`src/rtl/fifo_wr_ctrl.sv`:
```
// Write-side FIFO controller: waits for empty, settles, then writes one counting burst.
// Optional macro FIFO_WR_PAUSE_EN adds a pause input that stalls the burst in place.
module fifo_wr_ctrl #(
    parameter int DATA_W     = 8,
    parameter int BURST_LEN  = 256,
    parameter int SETTLE_CYC = 10
) (
    input  logic              sys_clk,
    input  logic              sys_rst_n,
    input  logic              wrempty,
    input  logic              wrfull,
`ifdef FIFO_WR_PAUSE_EN
    input  logic              pause,
`endif
    output logic              wrreq,
    output logic [DATA_W-1:0] data,
    output logic              busy,
    output logic [15:0]       burst_cnt
);

    typedef enum logic [1:0] {
        S_IDLE,
        S_WAIT,
        S_WRITE
    } state_t;

    localparam logic [7:0]  SETTLE_LAST = 8'(SETTLE_CYC - 1);
    localparam logic [15:0] LAST_WORD   = 16'(BURST_LEN - 1);

    state_t              r_state;
    state_t              w_state_nxt;
    logic [7:0]          r_wait_cnt;
    logic [7:0]          w_wait_nxt;
    logic [15:0]         r_word_cnt;
    logic [15:0]         w_word_nxt;
    logic [DATA_W-1:0]   r_data;
    logic [DATA_W-1:0]   w_data_nxt;
    logic [15:0]         r_burst_cnt;
    logic [15:0]         w_burst_nxt;
    logic                w_pause;
    logic                w_wrreq;

`ifdef FIFO_WR_PAUSE_EN
    assign w_pause = pause;
`else
    assign w_pause = 1'b0;
`endif

    // Full blocks the write in the same cycle it is seen
    assign w_wrreq   = (r_state == S_WRITE) && !wrfull && !w_pause;
    assign wrreq     = w_wrreq;
    assign data      = r_data;
    assign busy      = (r_state != S_IDLE);
    assign burst_cnt = r_burst_cnt;

    always_comb begin
        w_state_nxt = r_state;
        w_wait_nxt  = r_wait_cnt;
        w_word_nxt  = r_word_cnt;
        w_data_nxt  = r_data;
        w_burst_nxt = r_burst_cnt;
        unique case (r_state)
            S_IDLE: begin
                if (wrempty) begin
                    w_state_nxt = S_WAIT;
                    w_wait_nxt  = 8'd0;
                end
            end
            S_WAIT: begin
                w_wait_nxt = r_wait_cnt + 8'd1;
                if (r_wait_cnt == SETTLE_LAST) begin
                    w_state_nxt = S_WRITE;
                    w_data_nxt  = '0;
                    w_word_nxt  = 16'd0;
                end
            end
            S_WRITE: begin
                if (w_wrreq) begin
                    w_data_nxt = r_data + 1'b1;
                    w_word_nxt = r_word_cnt + 16'd1;
                    if (r_word_cnt == LAST_WORD) begin
                        w_state_nxt = S_IDLE;
                        w_burst_nxt = r_burst_cnt + 16'd1;
                    end
                end else if (wrfull) begin
                    w_state_nxt = S_IDLE;
                    w_burst_nxt = r_burst_cnt + 16'd1;
                end
            end
            default: begin
                w_state_nxt = S_IDLE;
            end
        endcase
    end

    always_ff @(posedge sys_clk or negedge sys_rst_n) begin
        if (!sys_rst_n) begin
            r_state     <= S_IDLE;
            r_wait_cnt  <= 8'd0;
            r_word_cnt  <= 16'd0;
            r_data      <= '0;
            r_burst_cnt <= 16'd0;
        end else begin
            r_state     <= w_state_nxt;
            r_wait_cnt  <= w_wait_nxt;
            r_word_cnt  <= w_word_nxt;
            r_data      <= w_data_nxt;
            r_burst_cnt <= w_burst_nxt;
        end
    end

endmodule

```
`config.mk`:
```
export PLATFORM = asap7
export DESIGN_NAME = fifo_wr_ctrl
export DESIGN_NICKNAME = d
export VERILOG_FILES = /design/src/rtl/fifo_wr_ctrl.sv
export SDC_FILE = /design/constraint.sdc
export NUM_CORES = 1
export LEC_CHECK = 0
export BUFFER_PORTS_ARGS = -buffer_cell BUFx2_ASAP7_75t_R
export CAP_MARGIN = 20
export CELL_PAD_IN_SITES_DETAIL_PLACEMENT = 0
export CELL_PAD_IN_SITES_GLOBAL_PLACEMENT = 1
export CORE_AREA = 1 1 10.1 10.3
export CORNER = BC
export DETAILED_ROUTE_END_ITERATION = 7
export DIE_AREA = 0 0 11.1 11.3
export PLACE_DENSITY = 0.8
export SYNTH_ARGS = -nofsm -noshare
export SYNTH_HDL_FRONTEND = slang
export SYNTH_SLANG_ARGS = --single-unit
```
`constraint.sdc`:
```
# times in ps, capacitances in fF
create_clock -name sys_clk -period 240 [get_ports sys_clk]
set_input_delay 12 -clock sys_clk [delete_from_list [all_inputs] [get_ports sys_clk]]
set_output_delay 12 -clock sys_clk [all_outputs]
set_load 2 [all_outputs]
```
== After elaboration in Yosys (flattened, before gate mapping) ==
Cells that the tools add are included.
Storage, ports and cells
  logic and storage cells: 47
  register bits after elaboration: 50
  input port bits: 4
  output and inout port bits: 26
Operators by class
  add/subtract/negate cells: 4
  multiplexer cells: 17
  equal/unequal tests: 10
  reduce and logical (&&, ||, !) cells: 11
Operators by type and width (number)
  $mux W16: 5
  $add A16 B1 Y16 const B: 2
  $pmux W16 S2: 1
  $pmux W8 S2: 2
  $mux W8: 3
  $add A8 B1 Y8 const B: 2
  $eq A16 B8 Y1 const B: 1
  $mux W2: 5
  $eq A8 B4 Y1 const B: 1
  $reduce_bool A2 Y1: 4
  $ne A3 B2 Y1 const B: 2
  $pmux W2 S3: 1
  $reduce_and A3 Y1: 2
  $ne A2 B1 Y1 const B: 2
  $ne A2 B2 Y1 const B: 2
  $reduce_and A4 Y1: 1
  $eq A2 B1 Y1 const B: 1
  $eq A2 B2 Y1 const B: 1
  $logic_not A2 Y1: 1
  $reduce_and A2 Y1: 1
  $logic_and A1 B1 Y1: 1
  $logic_not A1 Y1: 1

== Depth between registers and ports, before layout ==
Gate-level depths: netlist (run 1).
  word-level depth: 4
  gate-level depth with buffers: 7
  depth with buffers taken out: 6

== Worst setup path before layout (run 1) ==
Ideal clock, no wire load.
  path kind: register to register
  from: reg r_word_cnt[0]
  to: reg r_word_cnt[11]
  data arrival time: 204.3 ps
  period minus slack after synthesis: 218.8 ps
  buffers on the path: 0
  library setup time: 14.6 ps
  slack: 21.2 ps
  stages on the path, launching flop included: 6
  cell sequence: DFFASRHQNx1 > OR4x1 > OR4x2 > OR4x1 > XOR2x2 > AND2x4
On the way
  longest elaborated chain between the ends: 3
Ends and longest elaborated chain
  start, declared: RTL line 34  | logic [15:0] r_word_cnt;
  start signal, assigned: RTL line 106  | r_word_cnt <= w_word_nxt;
  $add A16 B1 Y16: RTL line 80  | w_word_nxt = r_word_cnt + 16'd1;
  $mux W16: RTL line 78  | if (w_wrreq) begin
  $pmux W16 S2: RTL line 62  | unique case (r_state)
No other way between the ends. The select of a mux whose other input is x is not followed.
A chain may end at the register's enable or synchronous reset.

== Final worst setup path (run 1) ==
  from: reg r_word_cnt[1]
  to: reg r_word_cnt[11]
The elaborated chain is that of the path after synthesis.

==> results.sh, run 1 <==
export IMPL_fp_dieH_um=11.3
export IMPL_fin_util_pct=55.0
export IMPL_htree_levels=2
export IMPL_nNetsFinal=350
export IMPL_clkSlewWorstSetupHoldPaths_ps=31
export IMPL_cts_root_buf="BUFx2"
export IMPL_fin_setup_tns_ps=0
export IMPL_required_ps=271
export IMPL_syn_area_um2=38.7
export IMPL_max_freq_mhz=4450
export IMPL_area_growth_pct=18.4
export IMPL_final_max_slew_viol_count=0
export IMPL_grt_ovfl_total=0
export IMPL_slew_headroom_pct=49.4
export IMPL_syn_area_per_cell_um2=0.148
export IMPL_die_w_um=11.1
export IMPL_synth_top_area_share_pct=49.0
export IMPL_tritoncts="done"
export IMPL_drt_total_wl_um=605
export IMPL_hold_slack_ps=-2.55
export IMPL_arrival_ps=256
export IMPL_fin_crit_sh_pct=93.6
export IMPL_ys_warn_count=1
export IMPL_ys_ff_latch=50
export IMPL_outcome="finished, violations left"
export IMPL_postCtsSetupRepairBufs=0
export IMPL_finalClockSkew_ps=5.30
export IMPL_power_leakage_nw=22.2
export IMPL_cp_max_fo=9
export IMPL_hold_path_class="in2async"
export IMPL_p_sw_share_pct=37.1
export IMPL_p_int_uw=506
export IMPL_power_frac_comb_pct=33.2
export IMPL_power_uw=804
export IMPL_fillCellCount=474
export IMPL_seq_area_frac_synth_pct=49.0
export IMPL_drc=0
export IMPL_routed_via_density=5.98
export IMPL_ant_nets=0
export IMPL_clock_tree_buffer_depth=2
export IMPL_irDropWorstVdd_mv=4.37
export IMPL_worstSetupEndpointType="flip-flop"
export IMPL_drt_iter0_markers=82
export IMPL_grt_max_degree=51
export IMPL_worstMarginPinSlew_ps=162
export IMPL_clock_latency_ps=42
export IMPL_power_frac_seq_pct=44.5
export IMPL_worstSetupStartpointType="flip-flop"
export IMPL_dp_hpwl_um=436
export IMPL_yosys_area_top_type="DFFASRHQNx1"
export IMPL_grt_pass1_wl_um=1040
export IMPL_rr_worst_depth=5
export IMPL_p_clk_share_pct=22.3
export IMPL_setup_viol=0
export IMPL_dr_pass1_iters=3
export IMPL_vias=2481
export IMPL_die_area_um2=125
export IMPL_violations="negative hold slack"
export IMPL_synth_cells=262
export IMPL_n_antenna_cell=0
export IMPL_maxCapViolCount=0
export IMPL_powerDensity_nw_per_um2=17600
export IMPL_io_pin_count=30
export IMPL_fin_crit_ps=225
export IMPL_avgRoutedWirePerCell_um=1.46
export IMPL_synth_distinct_cells=28
export IMPL_path_class="reg2reg"
export IMPL_coreArea_um2=83.3
export IMPL_initial_core_util_pct=46.4
export IMPL_rsz0062_at_grt="false"
export IMPL_p_sw_uw=298
export IMPL_grt_usage_pct=6.31
export IMPL_cts_buffers=5
export IMPL_gp_congestion=0.540
export IMPL_cts_sinks=50
export IMPL_rows=34
export IMPL_grt_pass1_vias=2405
export IMPL_hold_viol=7
export IMPL_drive_above_1_share_pct=25.4
export IMPL_numPortBuffers=29
export IMPL_yosys_top_cells_area="DFFASRHQNx1 (49%), OR4x1 (5.8%), OR3x1 (5.4%)"
==> routing by layer <==
| metal | up-vias | wire [µm] | track usage (%) |
|---|---|---|---|
| M1 | 986 | - | - |
| M2 | 1382 | 245 | 14.0 |
| M3 | 91 | 305 | 13.1 |
| M4 | 22 | 33 | 1.78 |
| M5 | 0 | 21 | 1.91 |
| M6 | 0 | 0 | 0 |
| M7 | - | 0 | 0 |
==> synth_stat cells <==
| library cell | n |
|---|---|
| AND2x2 | 12 |
| AND2x4 | 1 |
| AND3x1 | 18 |
| AND4x1 | 1 |
| AND5x2 | 1 |
| AO21x1 | 15 |
| AOI21x1 | 1 |
| BUFx2 | 7 |
| BUFx3 | 1 |
| BUFx4f | 1 |
| DFFASRHQNx1 | 50 |
| INVx1 | 42 |
| NAND2x1 | 10 |
| NOR2x1 | 3 |
| NOR2x2 | 1 |
| OA21x2 | 5 |
| OAI21x1 | 6 |
| OAI22x1 | 3 |
| OR2x2 | 5 |
| OR3x1 | 24 |
| OR3x2 | 2 |
| OR4x1 | 22 |
| OR4x2 | 1 |
| OR5x1 | 6 |
| TIEHIx1 | 1 |
| XNOR2x1 | 8 |
| XNOR2x2 | 8 |
| XOR2x2 | 7 |
==> layout by cell type (no fill, tap or decap) <==
cell          n
BUFx2        35
BUFx3         6
OR3x1        24
XOR2x2        7
AND2x2       12
AND5x2        1
AND3x1       18
TIEHIx1      50
BUFx6f        1
OA21x2        5
AOI21x1       1
OR4x2         1
DFFASRHQNx1  50
INVx1        42
NAND2x1      10
INVx4         1
OR5x1         6
OAI22x1       3
AND2x4        1
AO21x1       15
AND4x1        1
OAI21x1       6
NOR2x1        3
OR4x1        22
BUFx12        1
OR3x2         2
NOR2x2        1
BUFx8         1
OR2x2         5
XNOR2x1       8
XNOR2x2       8
==> worst paths after layout <==
check / end / slack, ps / from
hold reg to reg: burst_cnt[15]$_DFFE_PN0P_ / 42 / burst_cnt[15]$_DFFE_PN0P_
setup reg to reg: r_word_cnt[11]$_DFFE_PN0P_ / 15 / r_word_cnt[1]$_DFFE_PN0P_
min in group sys_clk: r_wait_cnt[3]$_DFFE_PN0P_ / 5 / wrempty
setup / recovery: r_word_cnt[11]$_DFFE_PN0P_ / 15 / r_word_cnt[1]$_DFFE_PN0P_
hold / removal: r_word_cnt[3]$_DFFE_PN0P_ / -3 / sys_rst_n
max in group asynchronous: r_wait_cnt[4]$_DFFE_PN0P_ / 210 / sys_rst_n
==> critical path, stage by stage, from the launching register on <==
cell,delay [ps]
DFFASRHQNx1,55
OR4x1,40
OR4x2,45
OR4x1,33
XOR2x2,27
AND2x4,13
==> power groups by stage <==
| stage | Sequential (mW) | Clock [mW] | Combinational (mW) |
|---|---|---|---|
| final | 0.358 | 0.180 | 0.267 |
| after global routing | 0.363 | 0.192 | 0.281 |
| after CTS | 0.358 | 0.185 | 0.269 |
| after detailed placement | 0.365 | 0 | 0.268 |
| after global placement | 0.364 | 0 | 0.267 |
| after floorplan | 0.354 | 0 | 0.220 |
==> final cells by class <==
| type | instances | area, µm² | area share (%) |
|---|---|---|---|
| well taps | 68 | 1.98 | 4.33 |
| inverters | 42 | 1.84 | 4.01 |
| tie cells | 50 | 2.19 | 4.77 |
| clock buffers | 7 | 0.773 | 1.69 |
| flip-flops and latches | 50 | 19.0 | 41.4 |
| clock inverters | 1 | 0.0875 | 0.191 |
| multi-input cells | 160 | 17.1 | 37.4 |
| repair buffers | 37 | 2.86 | 6.24 |
==> sequential cells by signal, indices dropped and copies added, names as in the netlist <==
name	count
r_wait_cnt	8
r_word_cnt	16
r_state	2
data	8
burst_cnt	16
==> metrics by stage <==
step / instance area (µm²) / instances / setup WS, ps
6_report: 45.8 / 415 / 15.5
3_3_place_gp: 44.9 / 406 / 21.7
4_1_cts: 45.8 / 415 / 16.5
5_1_grt: 45.8 / 415 / 9.92
3_5_place_dp: 44.9 / 406 / 19.2
2_1_floorplan: 40.8 / 311 / 21.2
==> cells by family after synthesis <==
logic type	after synthesis	share of synthesized area [%]
AND/OR/NAND/NOR	107	26.5
buffers and inverters	51	6.60
flip-flops	50	49.0
AO/OA/AOI/OAI	30	7.95
XOR/XNOR	23	9.84
other	1	0.113
==> timing repair <==
item,4_1_cts,5_1_grt
endpoints found under the hold margin,6,0
setup endpoints to repair,0,0
gates resized for setup,0,0
hold buffers,1,0
No activity file was read; power rests on OpenSTA's default activity.
==> inputs of run 2 (changes only) <==
==> config.mk (replaced) <==
export PLATFORM = asap7
export DESIGN_NAME = fifo_wr_ctrl
export DESIGN_NICKNAME = d
export VERILOG_FILES = /design/src/rtl/fifo_wr_ctrl.sv
export SDC_FILE = /design/constraint.sdc
export NUM_CORES = 1
export LEC_CHECK = 0
export ABC_AREA = 1
export BUFFER_PORTS_ARGS = -buffer_cell BUFx2_ASAP7_75t_R
export CAP_MARGIN = 20
export CELL_PAD_IN_SITES_DETAIL_PLACEMENT = 0
export CELL_PAD_IN_SITES_GLOBAL_PLACEMENT = 1
export CORE_AREA = 1 1 11.3 11.5
export CORNER = BC
export DETAILED_ROUTE_END_ITERATION = 7
export DIE_AREA = 0 0 12.3 12.5
export PLACE_DENSITY = 0.78
export SYNTH_ARGS = -nofsm -noshare
export SYNTH_HDL_FRONTEND = slang
export SYNTH_SLANG_ARGS = --single-unit
==> run 2 against run 1 <==
Worst setup slack gained 5.8 ps. Die area grew 23%. First-iteration DRC count down 1.2%. The flow now finishes without violations.
==> results.sh, run 2 <==
export IMPL_cts_buffers=5
export IMPL_grt_pass1_vias=3179
export IMPL_routed_via_density=6.10
export IMPL_r2r_end="r_word_cnt[3]$_DFFE_PN0P_"
export IMPL_final_cell_mix="OAI21x1 (53), INVx1 (51), NOR2x1 (51), DFFASRHQNx1 (50), TIEHIx1 (50)"
export IMPL_cts_root_buf="BUFx2"
export IMPL_max_freq_mhz=4570
export IMPL_synth_distinct_cells=29
export IMPL_area_growth_pct=14.2
export IMPL_synth_top_area_share_pct=37.9
export IMPL_yosys_area_top_type="DFFASRHQNx1"
export IMPL_outcome="finished, final reports clean"
export IMPL_yosys_top_cells_area="DFFASRHQNx1 (38%), OAI21x1 (12%), NOR2x1 (8.9%)"
export IMPL_min_path_cells=4
export IMPL_clock_tree_buffer_depth=2
export IMPL_grt_ovfl_total=0
export IMPL_worstMarginPinSlew_ps=175
export IMPL_postCtsSetupRepairBufs=0
export IMPL_path_class="reg2reg"
export IMPL_hold_viol=0
export IMPL_grt_max_degree=51
export IMPL_clkSlewWorstSetupHoldPaths_ps=33
export IMPL_powerDensity_nw_per_um2=25800
export IMPL_clock_latency_ps=43
export IMPL_die_area_um2=154
export IMPL_r2r_start="r_state[0]$_DFFE_PN0P_"
export IMPL_avgRoutedWirePerCell_um=1.58
export IMPL_initial_core_util_pct=47.5
export IMPL_cts_hold_buffers=4
export IMPL_cts_resized=0
export IMPL_layout_commonest_cell="OAI21x1"
export IMPL_drt_iter0_markers=81
export IMPL_synth_cells=362
export IMPL_tritoncts="done"
export IMPL_irDropWorstVdd_mv=5.87
export IMPL_synthFlopType="DFFASRHQNx1"
export IMPL_n_antenna_cell=0
export IMPL_io_pin_count=30
export IMPL_arrival_ps=247
export IMPL_grt_pass1_wl_um=1420
export IMPL_setup_viol=0
export IMPL_power_leakage_nw=28.1
export IMPL_fp_dieH_um=12.5
export IMPL_dp_hpwl_um=629
export IMPL_vias=3216
export IMPL_slew_headroom_pct=45.2
export IMPL_cts_sinks=50
export IMPL_fin_setup_tns_ps=0
export IMPL_gp_congestion=0.545
export IMPL_rr_worst_depth=6
export IMPL_post_place_ws_ps=28.5
export IMPL_seq_area_frac_synth_pct=37.9
export IMPL_ys_ff_latch=50
export IMPL_regArea_um2=19.0
export IMPL_die_w_um=12.3
export IMPL_fillCellCount=591
export IMPL_min_delay_start="wrempty"
export IMPL_drc=0
export IMPL_ant_nets=0
export IMPL_drive_above_1_share_pct=21.3
export IMPL_grt_usage_pct=7.17
export IMPL_synth_most_common_cell="OAI21x1"
export IMPL_ys_warn_count=1
export IMPL_r2r_slack_ps=21
export IMPL_final_max_slew_viol_count=0
export IMPL_async_flop_share_pct=100
export IMPL_fin_crit_sh_pct=91.1
export IMPL_syn_area_per_cell_um2=0.138
export IMPL_hold_path_class="in2reg"
export IMPL_nNetsFinal=454
export IMPL_numPortBuffers=29
export IMPL_required_ps=269
export IMPL_maxCapViolCount=0
export IMPL_finalClockSkew_ps=4.42
export IMPL_dr_pass1_iters=3
export IMPL_wl_m2_um=330
export IMPL_wl_m4_um=41
export IMPL_syn_area_um2=50.0
export IMPL_wl_m3_um=440
export IMPL_rsz0062_at_grt="false"
export IMPL_rows=38
export IMPL_ys_top_cells_by_count="OAI21x1 (53), INVx1 (51), NOR2x1 (51), DFFASRHQNx1 (50), NAND2x1 (42)"
export IMPL_worstSetupStartpointType="flip-flop"
export IMPL_htree_levels=2
export IMPL_multi_input_area_um2=27.7
export IMPL_worstSetupEndpointType="flip-flop"
export IMPL_worstHoldEndpoint="r_wait_cnt[2]$_DFFE_PN0P_"
export IMPL_cp_max_fo=11
export IMPL_coreArea_um2=105
export IMPL_fin_ws_ps=21.2
export IMPL_fin_crit_ps=219
export IMPL_drt_total_wl_um=832
## run 2: changes by cell type after synthesis, moves of 13 or more
cell	change
NAND2x1	+32
NAND3x1	+13
NOR2x1	+48
OAI21x1	+47
OR3x1	-24
OR4x1	-19
## run 2: per-stage QoR
stage	std cells	hold WS [ps]	util (%)	total power, mW	area (µm²)
finish	527	2.67	54.3	1.48	57.1
global route	527	1.41	54.3	1.54	57.1
CTS	527	1.58	54.3	1.49	57.1
detailed placement	515	31.3	53.4	1.35	56.2
global placement	515	31.1	53.4	1.34	56.2
floorplan	411	-4.90	-	1.22	52.2
## run 2: metal layers
| metal | GRT usage, % | share of wire, % | vias to the layer above |
|---|---|---|---|
| M7 | 0 | 0 | - |
| M6 | 0 | 0 | 0 |
| M5 | 1.79 | 2.4 | 0 |
| M4 | 1.96 | 4.9 | 25 |
| M3 | 15.5 | 53 | 89 |
| M2 | 15.5 | 40 | 1825 |
| M1 | - | - | 1277 |
## run 2: kinds of logic (layout without fill, tap and decap cells)
family / Yosys count / in the layout / share of synthesized area [%]
other: 1 / 50 / 0.0874
flip-flops: 50 / 50 / 37.9
AND/OR/NAND/NOR: 143 / 143 / 29.3
buffers and inverters: 63 / 103 / 6.76
XOR/XNOR: 22 / 22 / 7.05
AO/OA/AOI/OAI: 83 / 83 / 18.9
## run 2: how the worst max path moves through the flow
stage	from	end	slack (ps)	cells after the start
floorplan	r_word_cnt[1]$_DFFE_PN0P_	burst_cnt[15]$_DFFE_PN0P_	39	8
finish	r_state[0]$_DFFE_PN0P_	r_word_cnt[3]$_DFFE_PN0P_	21	6
CTS	r_state[0]$_DFFE_PN0P_	r_word_cnt[3]$_DFFE_PN0P_	22	6
global placement	r_state[0]$_DFFE_PN0P_	r_word_cnt[3]$_DFFE_PN0P_	32	6
detailed placement	r_state[0]$_DFFE_PN0P_	r_word_cnt[3]$_DFFE_PN0P_	28	6
global route	r_state[1]$_DFFE_PN0P_	r_word_cnt[3]$_DFFE_PN0P_	14	7
## run 2: power by group
part	internal, mW	switching (mW)
Combinational	0.370	0.462
Sequential	0.386	0.114
Clock	0.0415	0.101
Total	0.798	0.677
## run 2: area by class of cell
type,instances,area share (%)
Sequential cell,50,33.2
Inverter,55,4.39
Timing Repair Buffer,40,5.28
Multi-Input combinational cell,248,48.4
Tap cell,76,3.88
Clock inverter,1,0.128
Clock buffer,7,0.893
Tie cell,50,3.83
## run 2: critical path, cell delays in order, from the launching register on
cell and delay, ps:
DFFASRHQNx1 61, AND3x4 34, INVx3 20, BUFx3 25, NAND2x1 38, NAND2x1 14, OAI21x1 7
==> inputs of run 3 (changes only) <==
--- a/config.mk
+++ b/config.mk
@@ -15,6 +15,7 @@
 export DETAILED_ROUTE_END_ITERATION = 7
 export DIE_AREA = 0 0 12.3 12.5
 export PLACE_DENSITY = 0.78
+export SETUP_SLACK_MARGIN = 50.0
 export SYNTH_ARGS = -nofsm -noshare
 export SYNTH_HDL_FRONTEND = slang
 export SYNTH_SLANG_ARGS = --single-unit
==> run 3 against run 2 <==
Maximum frequency grew 18%. Die area is the same. Count of clock-buffer cells in the layout shrank 1. Register-to-register slack gained 34 ps. Worst setup slack gained 34 ps. Final cell count grew 7.2%. Worst hold slack gained 1.5 ps. Wire length grew 6.9%. Global-route usage grew 0.24 points. Sequential share of layout area shrank 2.3 points. Critical path depth is the same. Critical path type unchanged. Largest power group unchanged.
==> results.sh, run 3 (synthesized netlist as in run 2, its figures left out) <==
export IMPL_power_frac_comb_pct=58.1
export IMPL_dp_hpwl_um=625
export IMPL_ant_nets=0
export IMPL_p_clk_share_pct=11.0
export IMPL_dr_pass1_iters=3
export IMPL_min_delay_start="wrfull"
export IMPL_place_area_um2=56.2
export IMPL_wl_m3_um=471
export IMPL_final_cell_mix="OAI21x1 (53), NOR2x1 (51), INVx1 (50), DFFASRHQNx1 (50), TIEHIx1 (50)"
export IMPL_drt_iter0_markers=34
export IMPL_fillCellCount=578
export IMPL_worstMarginPinSlew_ps=174
export IMPL_p_sw_share_pct=44.6
export IMPL_finalClockSkew_ps=4.94
export IMPL_clock_tree_buffer_depth=2
export IMPL_area_growth_pct=22.8
export IMPL_routed_via_density=6.03
export IMPL_irDropWorstVdd_mv=7.11
export IMPL_powerDensity_nw_per_um2=25700
export IMPL_gp_congestion=0.550
export IMPL_grt_max_degree=51
export IMPL_rows=38
export IMPL_fin_crit_sh_pct=77.1
export IMPL_htree_levels=2
export IMPL_path_class="reg2reg"
export IMPL_clkSlewWorstSetupHoldPaths_ps=35
export IMPL_clock_latency_ps=44
export IMPL_wl_m2_um=349
export IMPL_avgRoutedWirePerCell_um=1.57
export IMPL_slew_headroom_pct=45.6
export IMPL_p_int_uw=873
export IMPL_nNetsFinal=492
export IMPL_tritoncts="done"
export IMPL_grt_pass1_wl_um=1480
export IMPL_arrival_ps=216
export IMPL_layout_commonest_cell="OAI21x1"
export IMPL_cp_cell_sequence="NAND2x1 -> NOR2x1 -> AND2x2 -> AOI21x1 -> NOR2x2 -> XOR2x2"
export IMPL_power_leakage_nw=34.3
export IMPL_grt_ovfl_total=0
export IMPL_fin_crit_ps=185
export IMPL_cts_buffers=5
export IMPL_fin_setup_tns_ps=0
export IMPL_slowest_stage="DFFASRHQNx1"
export IMPL_hold_path_class="in2reg"
export IMPL_hold_viol=0
export IMPL_r2r_start="r_word_cnt[14]$_DFFE_PN0P_"
export IMPL_required_ps=271
export IMPL_cts_root_buf="BUFx2"
export IMPL_power_frac_seq_pct=30.9
export IMPL_final_max_slew_viol_count=0
export IMPL_n_antenna_cell=0
export IMPL_worstSetupStartpointType="flip-flop"
export IMPL_setup_viol=0
export IMPL_r2r_slack_ps=55
export IMPL_initial_core_util_pct=47.5
export IMPL_drive_above_1_share_pct=28.2
export IMPL_fin_util_pct=58.4
export IMPL_cp_max_fo=4
export IMPL_die_area_um2=154
export IMPL_maxCapViolCount=0
export IMPL_outcome="finished, final reports clean"
export IMPL_wl_m4_um=43
export IMPL_drt_total_wl_um=889
export IMPL_grt_usage_pct=7.41
export IMPL_die_w_um=12.3
export IMPL_hold_slack_ps=4.12
export IMPL_io_pin_count=30
export IMPL_fp_dieH_um=12.5
export IMPL_max_freq_mhz=5400
export IMPL_crit_family="simple AND/OR/NAND/NOR gates"
export IMPL_rsz0062_at_grt="true"
export IMPL_placed_cells=514
export IMPL_layout_cells_non_filler=565
export IMPL_worstSetupEndpointType="flip-flop"
export IMPL_crit_start="r_word_cnt[14]$_DFFE_PN0P_"
export IMPL_vias=3409
export IMPL_p_sw_uw=704
export IMPL_fin_area_um2=61.5
export IMPL_critPathBufInv=0
export IMPL_numPortBuffers=29
export IMPL_cts_sinks=50
export IMPL_slowest_delay_ps=59
export IMPL_coreArea_um2=105
export IMPL_drc=0
export IMPL_grt_pass1_vias=3216
-- run 3: cell types whose count changed in the layout (fill, tap and decap cells not counted), sizes merged --
cell / change
INV: +1
BUF: +37
-- run 3: final timing paths --
check	cells after the start	to
max in group asynchronous	2	r_wait_cnt[3]$_DFFE_PN0P_
min	5	data[2]$_DFFE_PN0P_
max reg2reg	6	burst_cnt[0]$_DFFE_PN0P_
min in group asynchronous	2	r_word_cnt[6]$_DFFE_PN0P_
min reg2reg	1	data[5]$_DFFE_PN0P_
max	6	burst_cnt[0]$_DFFE_PN0P_
-- run 3: area by class of cell --
| class | count | area [µm²] | area share, % |
|---|---|---|---|
| multi-input cells | 248 | 27.9 | 45.4 |
| inverters | 55 | 2.61 | 4.25 |
| repair buffers | 78 | 6.81 | 11.1 |
| flip-flops and latches | 50 | 19.0 | 30.8 |
| well taps | 76 | 2.22 | 3.61 |
| clock buffers | 6 | 0.598 | 0.973 |
| tie cells | 50 | 2.19 | 3.56 |
| clock inverters | 2 | 0.190 | 0.308 |
-- run 3: power groups by stage --
stage | Sequential (mW) | Combinational [mW] | Clock [mW]
2_1_floorplan | 0.490 | 0.731 | 0
3_3_place_gp | 0.509 | 0.828 | 0
3_5_place_dp | 0.511 | 0.833 | 0
4_1_cts | 0.495 | 0.871 | 0.177
5_1_grt | 0.494 | 0.960 | 0.186
6_report | 0.487 | 0.916 | 0.174
-- run 3: worst min-delay path: stages --
cell	delay (ps)
BUFx2	10
BUFx2	12
BUFx2	12
OR4x1	11
OAI21x1	6
-- run 3: metal layers --
layer	GRT usage [%]	part of all wire [%]
M6	0	0
M4	1.81	4.8
M7	0	0
M5	1.84	2.7
M2	16.3	39
M3	15.9	53
-- run 3: timing repair --
item,in CTS,in global routing
cloned,1,0
endpoints found under the hold margin,10,1
endpoints found under the setup margin,33,31
hold buffers,5,1
setup buffers,14,22
pin swaps,6,5
resized for setup,9,11
-- run 3: metrics by stage --
stage	worst slack (ps)	power [mW]
4_1_cts	50.7	1.54
2_1_floorplan	40.3	1.22
3_3_place_gp	30.4	1.34
6_report	54.9	1.58
3_5_place_dp	27.6	1.34
5_1_grt	49.3	1.64
